**src/rtl/btn_step_decoder.sv**
```systemverilog
// btn_step_decoder: debounces two active-low push-buttons and turns each
// debounced press into a single-cycle step_up / step_dn pulse.
// Optional feature macro: AUTO_REPEAT_EN. When it is defined, holding a
// button emits extra steps, first after RPT_DLY clocks and then every
// RPT_PER clocks.
module btn_step_decoder #(
  parameter int DB_CNT  = 1_000_000,
  parameter int RPT_DLY = 50_000_000,
  parameter int RPT_PER = 10_000_000
) (
  input  logic i_clk_fpga,
  input  logic reset,
  input  logic btn_up,
  input  logic btn_dn,
  output logic step_up,
  output logic step_dn,
  output logic held
);

  localparam logic [1:0] IDLE     = 2'd0;
  localparam logic [1:0] DB_PRESS = 2'd1;
  localparam logic [1:0] HOLD     = 2'd2;
  localparam logic [1:0] DB_REL   = 2'd3;

  localparam logic [26:0] DB_LAST = 27'(DB_CNT - 1);
  localparam logic [26:0] T_MAX   = '1;

  // The synchronizers hold the inverted (active-high) level, so clearing
  // them on reset reads as "not pressed".
  logic [1:0] up_sync, dn_sync;
  logic       up_s, dn_s;

  logic [1:0]  state, state_nx;
  logic        dir, dir_nx;       // 0 = up, 1 = down
  logic [26:0] timer, timer_nx;
  logic        fire;              // a step is emitted on the next edge
  logic        sel, oth;          // latched button / the other button

  assign up_s = up_sync[1];
  assign dn_s = dn_sync[1];
  assign sel  = dir ? dn_s : up_s;
  assign oth  = dir ? up_s : dn_s;

`ifdef AUTO_REPEAT_EN
  logic [26:0] rpt, rpt_nx;
  logic        rpt_first, rpt_first_nx;  // initial delay already served
  localparam logic [26:0] RPT_DLY_LAST = 27'(RPT_DLY - 1);
  localparam logic [26:0] RPT_PER_LAST = 27'(RPT_PER - 1);
`endif

  // Two-flop synchronizers with inversion to active-high
  always_ff @(posedge i_clk_fpga or posedge reset) begin
    if (reset) begin
      up_sync <= 2'b00;
      dn_sync <= 2'b00;
    end else begin
      up_sync <= {up_sync[0], ~btn_up};
      dn_sync <= {dn_sync[0], ~btn_dn};
    end
  end

  // Next-state, timer and step-request logic
  always_comb begin
    state_nx = state;
    dir_nx   = dir;
    timer_nx = timer;
    fire     = 1'b0;
`ifdef AUTO_REPEAT_EN
    rpt_nx       = rpt;
    rpt_first_nx = rpt_first;
`endif
    case (state)
      IDLE: begin
        if (up_s ^ dn_s) begin
          dir_nx   = dn_s;
          timer_nx = '0;
          state_nx = DB_PRESS;
        end
      end
      DB_PRESS: begin
        if (!sel || oth) begin
          state_nx = IDLE;
        end else if (timer == DB_LAST) begin
          state_nx = HOLD;
          fire     = 1'b1;
`ifdef AUTO_REPEAT_EN
          rpt_nx       = '0;
          rpt_first_nx = 1'b0;
`endif
        end else begin
          timer_nx = (timer == T_MAX) ? timer : timer + 27'd1;
        end
      end
      HOLD: begin
        // The other button is deliberately ignored while holding.
        if (!sel) begin
          timer_nx = '0;
          state_nx = DB_REL;
        end else begin
`ifdef AUTO_REPEAT_EN
          if (rpt == (rpt_first ? RPT_PER_LAST : RPT_DLY_LAST)) begin
            fire         = 1'b1;
            rpt_nx       = '0;
            rpt_first_nx = 1'b1;
          end else begin
            rpt_nx = (rpt == T_MAX) ? rpt : rpt + 27'd1;
          end
`endif
        end
      end
      default: begin  // DB_REL; repeat timer frozen here
        if (sel) begin
          state_nx = HOLD;
`ifdef AUTO_REPEAT_EN
          rpt_nx       = '0;
          rpt_first_nx = 1'b0;
`endif
        end else if (timer == DB_LAST) begin
          state_nx = IDLE;
        end else begin
          timer_nx = (timer == T_MAX) ? timer : timer + 27'd1;
        end
      end
    endcase
  end

  // FSM state, timers and registered outputs
  always_ff @(posedge i_clk_fpga or posedge reset) begin
    if (reset) begin
      state   <= IDLE;
      dir     <= 1'b0;
      timer   <= '0;
      step_up <= 1'b0;
      step_dn <= 1'b0;
      held    <= 1'b0;
`ifdef AUTO_REPEAT_EN
      rpt       <= '0;
      rpt_first <= 1'b0;
`endif
    end else begin
      state   <= state_nx;
      dir     <= dir_nx;
      timer   <= timer_nx;
      step_up <= fire & ~dir_nx;
      step_dn <= fire &  dir_nx;
      held    <= (state_nx == HOLD) || (state_nx == DB_REL);
`ifdef AUTO_REPEAT_EN
      rpt       <= rpt_nx;
      rpt_first <= rpt_first_nx;
`endif
    end
  end

endmodule

```
**config.mk**
```make
export PLATFORM = asap7
export DESIGN_NAME = btn_step_decoder
export DESIGN_NICKNAME = d
export VERILOG_FILES = /design/src/rtl/btn_step_decoder.sv
export SDC_FILE = /design/constraint.sdc
export NUM_CORES = 1
export LEC_CHECK = 0
export BUFFER_PORTS_ARGS = -buffer_cell BUFx2_ASAP7_75t_R
export CORE_ASPECT_RATIO = 0.5
export CORE_MARGIN = 1
export CORE_UTILIZATION = 38
export CORNER = TC
export DETAILED_ROUTE_END_ITERATION = 8
export GPL_TIMING_DRIVEN = 0
export PLACE_DENSITY = 0.65
export SETUP_SLACK_MARGIN = 50.0
export SLEW_MARGIN = 30
export SYNTH_ARGS = -nofsm -noshare
export SYNTH_HDL_FRONTEND = slang
export SYNTH_SLANG_ARGS = --single-unit
```
**constraint.sdc**
```tcl
# times in ps, capacitances in fF
create_clock -name i_clk_fpga -period 970 [get_ports i_clk_fpga]
set_clock_uncertainty 20 [all_clocks]
set_input_delay 145.5 -clock i_clk_fpga [delete_from_list [all_inputs] [get_ports i_clk_fpga]]
set_output_delay 145.5 -clock i_clk_fpga [all_outputs]
set_load 5 [all_outputs]
```
==> results.cfg, run 1 <==
[outcome]
status = complete, no violations

[setup_path]
worst_r2r_endpoint = timer[14]
cpMostUsedCell = BUFx3
cp-end-kind = register
critPathLaunchType = register
critPathArrivalTime_ps = 453
crit_fanout = 10
path_cells = OR4x1 > BUFx3 > NOR3x1 > AND5x1 > OR2x2 > BUFx3 > BUFx3 > AOI221x1 > OAI22x1
path_class = register to register
r2r-start = timer[0]
cp_slowest_stage_delay_ps = 81
slowest_stage = DFFASRHQNx1
reg2regPathDepth = 9
required_ps = 987
reg2reg_slack_ps = 534

[pwr]
pwr_density_cell_nw_per_um2 = 2460
netSwitchingFraction_pct = 39.0
power.leakage_nw = 24.9
ir_drop_v = 0.000751
p_switching_uw = 36.0
power.internal_uw = 56.2
pwr-share-clk_pct = 33.4
p_comb_share_pct = 29.4
seqPwrFrac_pct = 37.2

[timing]
timing.hold.ws_ps = 26.5
setup_viol = 0
timing.setup.tns_ps = 0
rsz0062_at_grt = no
clock.fmax_mhz = 2300
slew-limit-headroom_pct = 50.9
slew_violations = 0
setup_ws_ps = 534
worst_pin_slew_ps = 157
layout_min_cycle_time_ps = 436
period_share_pct = 44.9
final-hold-violation-count = 0

[finish]
fill_cells = 410
final_common_cell = INVx1
final_nets = 297
syn2layout_area_growth_pct = 12.8
drive_gt1_share_pct = 18.7
layout_common_cells = 40 x INVx1, 36 x DFFASRHQNx1, 36 x TIEHIx1, 16 x OR3x1, 16 x AO21x1
n_antenna_cell = 0

[worst_hold_path]
min_from = up_sync[0]
min_path_cells = 1
hold_path_end = up_sync[1]
hold_path_class = register to register

[logic_synthesis]
yosysSeqAreaShare_pct = 41.0
ys_types = 32
ys.flop_type = DFFASRHQNx1
async_flop_share_pct = 100
synth_warnings = 1
synth_seq_cells = 36
avgSynthCellArea_sq_um = 0.136
synth_area_sq_um = 33.3
syn_inst = 245

[route]
drt-total-wl_um = 679
drcViolationCount = 0
ant_nets = 0
dr.pass1.iters = 4
dr_wl_m4_um = 54
m3_length_um = 337
avgViaCountPerCell = 7.57
vias = 2588
post_drt_wl_per_cell_um = 1.99
wirelength_m2_um = 272
drt_iter0_markers = 110

[grt]
overflow = 0
grt_pass1_vias = 2277
grt_usage_pct = 6.42
grt_pass1_wl_um = 1100
grt_max_degree = 37

[floorplan]
dieArea_sq_um = 131
die_y_um = 8.62
core_sq_um = 85.4
die_x_um = 15.2
num_rows = 24
initial_utilization_pct = 39.0
ios = 7

[placement]
dp_slack_ps = 539
dp_hpwl_um = 481
io_buffers = 6
gp_congestion = 0.535

[flow_run]
max_cap_viol_count = 0

[cts]
numCtsBuffers = 5
clk_latency_ps = 57
cts.clk_slew.worst_paths_ps = 24
cts_buffer_depth = 2
cts_num_sinks = 36
cts_tree = built
post_cts_resized = 0
cts_max_level = 2
hold_buffers = 0
cts_setup_buffers = 0
cts_root_buf = BUFx4
==> metal layers <==
metal | up-vias | global-route usage [%] | part of all wire, %
M3 | 157 | 12.8 | 50
M2 | 1460 | 15.8 | 40
M6 | 0 | 0 | 0
M7 | - | 0 | 0
M1 | 954 | - | -
M5 | 0 | 1.43 | 2.1
M4 | 17 | 1.15 | 8.0
==> cell usage after synthesis, types with 6 or more instances <==
cell,n,area share [%]
OR2x2,8,2.1
BUFx3,7,1.8
BUFx2,6,1.3
OR4x1,12,3.7
DFFASRHQNx1,36,41
AO32x1,6,2.1
NOR2x1,14,3.7
AO21x1,16,4.2
AND3x1,6,1.6
AO221x1,11,4.8
AND5x1,6,2.1
AND4x1,6,1.8
OAI21x1,10,3.5
OAI22x1,6,2.6
OA211x2,8,2.8
INVx1,41,5.4
OR3x1,16,4.2
==> cell families (layout without fill, tap and decap cells) <==
family / count (synthesis) / in the layout / synth area share [%]
buf+inv: 56 / 70 / 9.15
compound gates: 69 / 69 / 25.1
other cells: 1 / 36 / 0.131
xor+xnor: 1 / 1 / 0.482
simple gates: 82 / 82 / 24.1
flops: 36 / 36 / 41.0
==> sequential cells by signal (all words and copies together), names as in the netlist <==
signal   flops
timer       27
dn_sync      2
up_sync      2
dir          1
held         1
state        1
step_dn      1
step_up      1
==> worst max-delay path: cells and delay by family, from the launching register on <==
| kind | cells | cell delay, ps |
|---|---|---|
| AO/OA/AOI/OAI | 2 | 48 |
| buffers and inverters | 3 | 91 |
| flip-flops | 1 | 81 |
| AND/OR/NAND/NOR | 4 | 171 |
==> power by group through the flow <==
stage,Sequential [mW],Combinational (mW),Clock [mW]
6_report,0.0343,0.0271,0.0308
5_1_grt,0.0346,0.0283,0.0324
4_1_cts,0.0343,0.0269,0.0312
3_5_place_dp,0.0352,0.0268,0
3_3_place_gp,0.0351,0.0264,0
2_1_floorplan,0.0347,0.0233,0
==> worst max-delay path by stage <==
stage | from | to | cells past startpoint
floorplan | timer[0] | timer[14] | 9
global placement | timer[0] | timer[14] | 9
detailed placement | timer[0] | timer[14] | 9
CTS | timer[0] | timer[14] | 9
global route | timer[0] | timer[14] | 9
finish | timer[0] | timer[14] | 9
==> stage by stage <==
| stage | area (sq um) | power (mW) | util (%) | std cells |
|---|---|---|---|---|
| floorplan | 34.8 | 0.0579 | - | 280 |
| global placement | 36.7 | 0.0615 | 42.9 | 334 |
| detailed placement | 36.7 | 0.0620 | 42.9 | 334 |
| CTS | 37.5 | 0.0923 | 44.0 | 342 |
| global route | 37.5 | 0.0952 | 44.0 | 342 |
| finish | 37.5 | 0.0922 | 44.0 | 342 |
==> area by class of cell <==
type | instances | area [sq um] | share of cell area, %
buffer | 14 | 1.20 | 3.18
clock buffer | 6 | 0.714 | 1.90
clock inverter | 2 | 0.160 | 0.427
inverter | 42 | 1.87 | 4.97
multi-input combinational | 152 | 16.5 | 44.1
sequential | 36 | 13.6 | 36.3
tap | 48 | 1.40 | 3.73
tie | 36 | 1.57 | 4.19
timing repair buffer | 6 | 0.437 | 1.17
No activity file was read; power rests on OpenSTA's default activity.
==> run 2: changes to the inputs <==
Settings changed: PLACE_DENSITY 0.65 to 0.67.
Clock period 970 ps to 350 ps, I/O delays scaled along.
==> run 2 against run 1 <==
  * The flow now finishes with violations (setup timing)
  * Critical path depth fell by 1
  * Non-clock buffer count rose by 46
  * Register-to-register slack worse by 550 ps
  * Worst hold slack got worse by 21 ps
  * Global-route usage grew 1.1 points
  * Largest power group is now combinational cells
==> results.cfg, run 2 (synthesis gave the netlist of run 1 again) <==
[outcome]
status = complete, but fails checks
violations = setup timing

[timing]
slew-limit-headroom_pct = 48.4
layout_min_cycle_time_ps = 365
final-hold-violation-count = 0
clock.fmax_mhz = 2740
setup_viol = 16
timing.hold.ws_ps = 5.61
setup_ws_ps = -15.0
timing.setup.tns_ps = -67.9
worst_pin_slew_ps = 165
rsz0062_at_grt = yes
slew_violations = 0
period_share_pct = 104

[floorplan]
ios = 7
initial_utilization_pct = 39.0
num_rows = 24
core_sq_um = 85.4
die_y_um = 8.62
die_x_um = 15.2
dieArea_sq_um = 131

[pwr]
pwr_density_cell_nw_per_um2 = 6520
power.internal_uw = 181
seqPwrFrac_pct = 31.5
netSwitchingFraction_pct = 36.5
p_total_uw = 286
power.leakage_nw = 36.5
p_comb_share_pct = 39.8
pwr-share-clk_pct = 28.6
p_switching_uw = 104
ir_drop_v = 0.00145

[worst_hold_path]
hold_path_class = input pin to async pin

[grt]
overflow = 0
grt_pass1_wl_um = 1270
grt_usage_pct = 7.56
grt_max_degree = 37
grt_pass1_vias = 2561

[route]
post_drt_wl_per_cell_um = 2.07
dr.pass1.iters = 4
drt-total-wl_um = 802
avgViaCountPerCell = 7.51
drcViolationCount = 0
ant_nets = 0
vias = 2912
drt_iter0_markers = 78

[cts]
cts.clk_slew.worst_paths_ps = 23
numCtsBuffers = 5
cts_buffer_depth = 2
cts_root_buf = BUFx4
clk_latency_ps = 56
cts_max_level = 2
cts_tree = built
cts_num_sinks = 36

[setup_path]
r2r-start = timer[2]
worst_r2r_endpoint = timer[23]
path_class = register to register
critPathArrivalTime_ps = 395
reg2regPathDepth = 8
critPathLaunchType = register
reg2reg_slack_ps = -15
required_ps = 380
crit_fanout = 5
cp-end-kind = register

[finish]
largest_reg_flops = 27
fin_cells = 388
top_register = timer
reg_top3 = timer x27, dn_sync x2, up_sync x2
layout_common_cells = 39 x INVx1, 36 x DFFASRHQNx1, 36 x TIEHIx1, 34 x BUFx3
n_antenna_cell = 0
final_nets = 343
syn2layout_area_growth_pct = 31.7
drive_gt1_share_pct = 32.1
final_common_cell = INVx1
fin_util_pct = 51.3

[placement]
gp_congestion = 0.570
dp_hpwl_um = 505
dp.cells = 334
io_buffers = 6

[flow_run]
max_cap_viol_count = 0
## run 2: changes by cell type in the layout (fill, tap and decap cells not counted), moves of 3 or more
cell and change:
BUFx12f +3, BUFx3 +27, AND5x1 -3, AND5x2 +3, BUFx2 +4, BUFx6f +12
## run 2: how the worst max path moves through the flow
stage | startpoint | endpoint | slack, ps | depth (start not counted)
after floorplan | timer[0] | timer[23] | -31 | 8
after global placement | timer[0] | timer[23] | -46 | 8
after detailed placement | timer[0] | timer[23] | -49 | 8
after CTS | timer[2] | timer[23] | -14 | 8
after global routing | timer[2] | timer[23] | -18 | 8
final | timer[2] | timer[23] | -15 | 8
## run 2: layer usage
| layer | vias up | routed length (um) | track usage [%] |
|---|---|---|---|
| M1 | 1045 | - | - |
| M2 | 1626 | 280 | 17.8 |
| M3 | 226 | 412 | 15.6 |
| M4 | 15 | 93 | 1.37 |
| M5 | 0 | 15 | 1.81 |
| M6 | 0 | 0 | 0 |
| M7 | - | 0 | 0 |
## run 2: layout make-up
| class | count | area (sq um) |
|---|---|---|
| plain buffers | 14 | 2.04 |
| clock buffers | 8 | 0.831 |
| fillers | 406 | 41.6 |
| inverters | 42 | 1.95 |
| multi-input cells | 152 | 17.5 |
| flip-flops and latches | 36 | 13.6 |
| well taps | 48 | 1.40 |
| tie cells | 36 | 1.57 |
| repair buffers | 52 | 4.87 |
## run 2: power by group through the flow
stage	Sequential, mW	Combinational [mW]	Clock (mW)
2_1_floorplan	0.0961	0.0688	0
3_3_place_gp	0.0972	0.0778	0
3_5_place_dp	0.0974	0.0789	0
4_1_cts	0.0901	0.110	0.0829
5_1_grt	0.0905	0.118	0.0853
6_report	0.0901	0.114	0.0818
## run 2: stage by stage
stage          cell area [sq um]  setup WS, ps
5_1_grt                     43.8         -18.1
3_5_place_dp                37.4         -49.2
4_1_cts                     43.1         -13.6
2_1_floorplan               35.5         -31.2
3_3_place_gp                37.3         -46.4
6_report                    43.8         -15.0
## run 2: what timing repair did
| item | 4_1_cts | 5_1_grt |
|---|---|---|
| resized for setup | 27 | 5 |
| pin swaps | 18 | 9 |
| gates cloned | 2 | 0 |
| setup buffers | 35 | 5 |
| hold buffers | 4 | 0 |
| endpoints found under the hold margin | 2 | 0 |
| endpoints found under the setup margin | 31 | 30 |
## run 2: critical path, stage by stage, from the launching register on
cell and delay (ps):
DFFASRHQNx1 64, OR4x1 45, BUFx6f 21, OR4x1 40, OR5x1 50, BUFx6f 22, OR3x1 33, AO221x1 31
AO32x1 30
==> run 3: changes to the inputs <==
Settings changed: GPL_TIMING_DRIVEN 0 to not set.
==> run 3 against run 2 <==
  * The run now ends clean
  * Critical endpoint is now timer[6]
  * Largest cell class unchanged
  * Global-route usage is 0.81 points lower
  * Largest power group unchanged
  * Sequential power hardly changed
  * Highest routed layer unchanged
  * First-iteration DRC count is 41% higher
  * Maximum frequency is 6.1% higher
  * Count of clock-buffer cells in the layout is 1 lower
  * Non-clock buffer count stayed put
  * Combinational power is 12% lower
  * Utilization is 1.4 points lower
  * Sequential share of layout area is 0.85 points higher
==> results.cfg, run 3 (synthesis gave the netlist of run 1 again) <==
[outcome]
status = complete, no violations

[route]
dr.pass1.iters = 4
post_drt_wl_per_cell_um = 1.93
ant_nets = 0
avgViaCountPerCell = 7.27
drt_iter0_markers = 110
vias = 2813
drt-total-wl_um = 745
drcViolationCount = 0

[setup_path]
slowest_stage = DFFASRHQNx1
cp_slowest_stage_delay_ps = 65
critPathLaunchType = register
path_cells = OR4x1 > BUFx3 > NOR3x2 > AND5x2 > OR2x6 > BUFx6f > AO21x2 > AO221x1
required_ps = 368
crit_fanout = 8
path_class = register to register
critPathArrivalTime_ps = 362
cp-end-kind = register

[finish]
drive_gt1_share_pct = 30.7
largest_reg_flops = 27
reg_top3 = timer x27, dn_sync x2, up_sync x2
postLayoutCellArea_sq_um = 42.7
layout_common_cells = 51 x BUFx3, 41 x INVx1, 36 x DFFASRHQNx1, 36 x TIEHIx1, 16 x OR3x1
final_common_cell = BUFx3
n_antenna_cell = 0
fin_cells = 387
syn2layout_area_growth_pct = 28.2
top_register = timer
final_nets = 343

[floorplan]
dieArea_sq_um = 131
num_rows = 24
die_y_um = 8.62
die_x_um = 15.2
core_sq_um = 85.4
initial_utilization_pct = 39.0
ios = 7

[timing]
period_share_pct = 98.3
clock.fmax_mhz = 2910
final-hold-violation-count = 0
timing.hold.ws_ps = 10.4
worst_pin_slew_ps = 110
timing.setup.tns_ps = 0
layout_min_cycle_time_ps = 344
slew_violations = 0
rsz0062_at_grt = yes
setup_viol = 0
slew-limit-headroom_pct = 65.7

[pwr]
pwr_density_cell_nw_per_um2 = 6360
p_total_uw = 271
ir_drop_v = 0.00169
power.leakage_nw = 34.7

[flow_run]
max_cap_viol_count = 0

[grt]
grt_pass1_vias = 2429
grt_pass1_wl_um = 1160
grt_usage_pct = 6.75
overflow = 0
grt_max_degree = 37

[cts]
numCtsBuffers = 5
cts_tree = built
cts_num_sinks = 36
cts.clk_slew.worst_paths_ps = 23
cts_root_buf = BUFx4
clk_latency_ps = 56
cts_buffer_depth = 2
cts_max_level = 2

[placement]
dp.cells = 363
gp_congestion = 0.571
io_buffers = 6
placed_area_sq_um = 39.7
dp_hpwl_um = 509

[worst_hold_path]
hold_path_class = input pin to async pin
run 3: critical path: cells and delay by family, from the launching register on:
kind	cells	cell delay (ps)
buf+inv	2	47
compound gates	2	61
flops	1	65
simple gates	4	130
run 3: cell type report:
type	count	area, sq um
fill	412	42.7
multi-input combinational	152	17.2
sequential	36	13.6
timing repair buffer	66	6.15
inverter	42	1.88
tie	36	1.57
tap	48	1.40
clock buffer	7	0.787
run 3: routing by layer:
metal	vias up	global-route usage (%)	wire [um]
M1	1044	-	-
M2	1566	16.1	274
M3	193	14.0	387
M4	10	1.12	76
M5	0	1.24	7
M6	0	0	0
M7	-	0	0
run 3: path summary, 6_finish.rpt:
check	start	to	slack, ps	depth (start not counted)
max in group asynchronous	reset	timer[20]	266	3
min reg2reg	up_sync[0]	up_sync[1]	27	1
min	reset	timer[2]	10	3
min in group i_clk_fpga	btn_up	up_sync[0]	11	4
max	timer[2]	timer[6]	6	8
max reg2reg	timer[2]	timer[6]	6	8
run 3: repair_timing:
action | in CTS | in global routing
setup buffers | 3 | 9
pin swaps | 9 | 7
cloned | 1 | 0
setup endpoints to repair | 28 | 29
hold buffers | 4 | 0
resized for setup | 6 | 6
endpoints found under the hold margin | 2 | 0
run 3: metrics by stage:
stage          utilization [%]  setup slack, ps
4_1_cts                   48.6             6.52
3_5_place_dp              46.5            -1.46
5_1_grt                   50.0            0.462
2_1_floorplan                -            -31.2
3_3_place_gp              46.5             1.16
6_report                  50.0             6.06
run 3: power by group:
part           internal [mW]  switching [mW]  total [mW]
Clock                 0.0406          0.0403      0.0810
Sequential            0.0855         0.00454      0.0900
Combinational         0.0464          0.0540       0.100
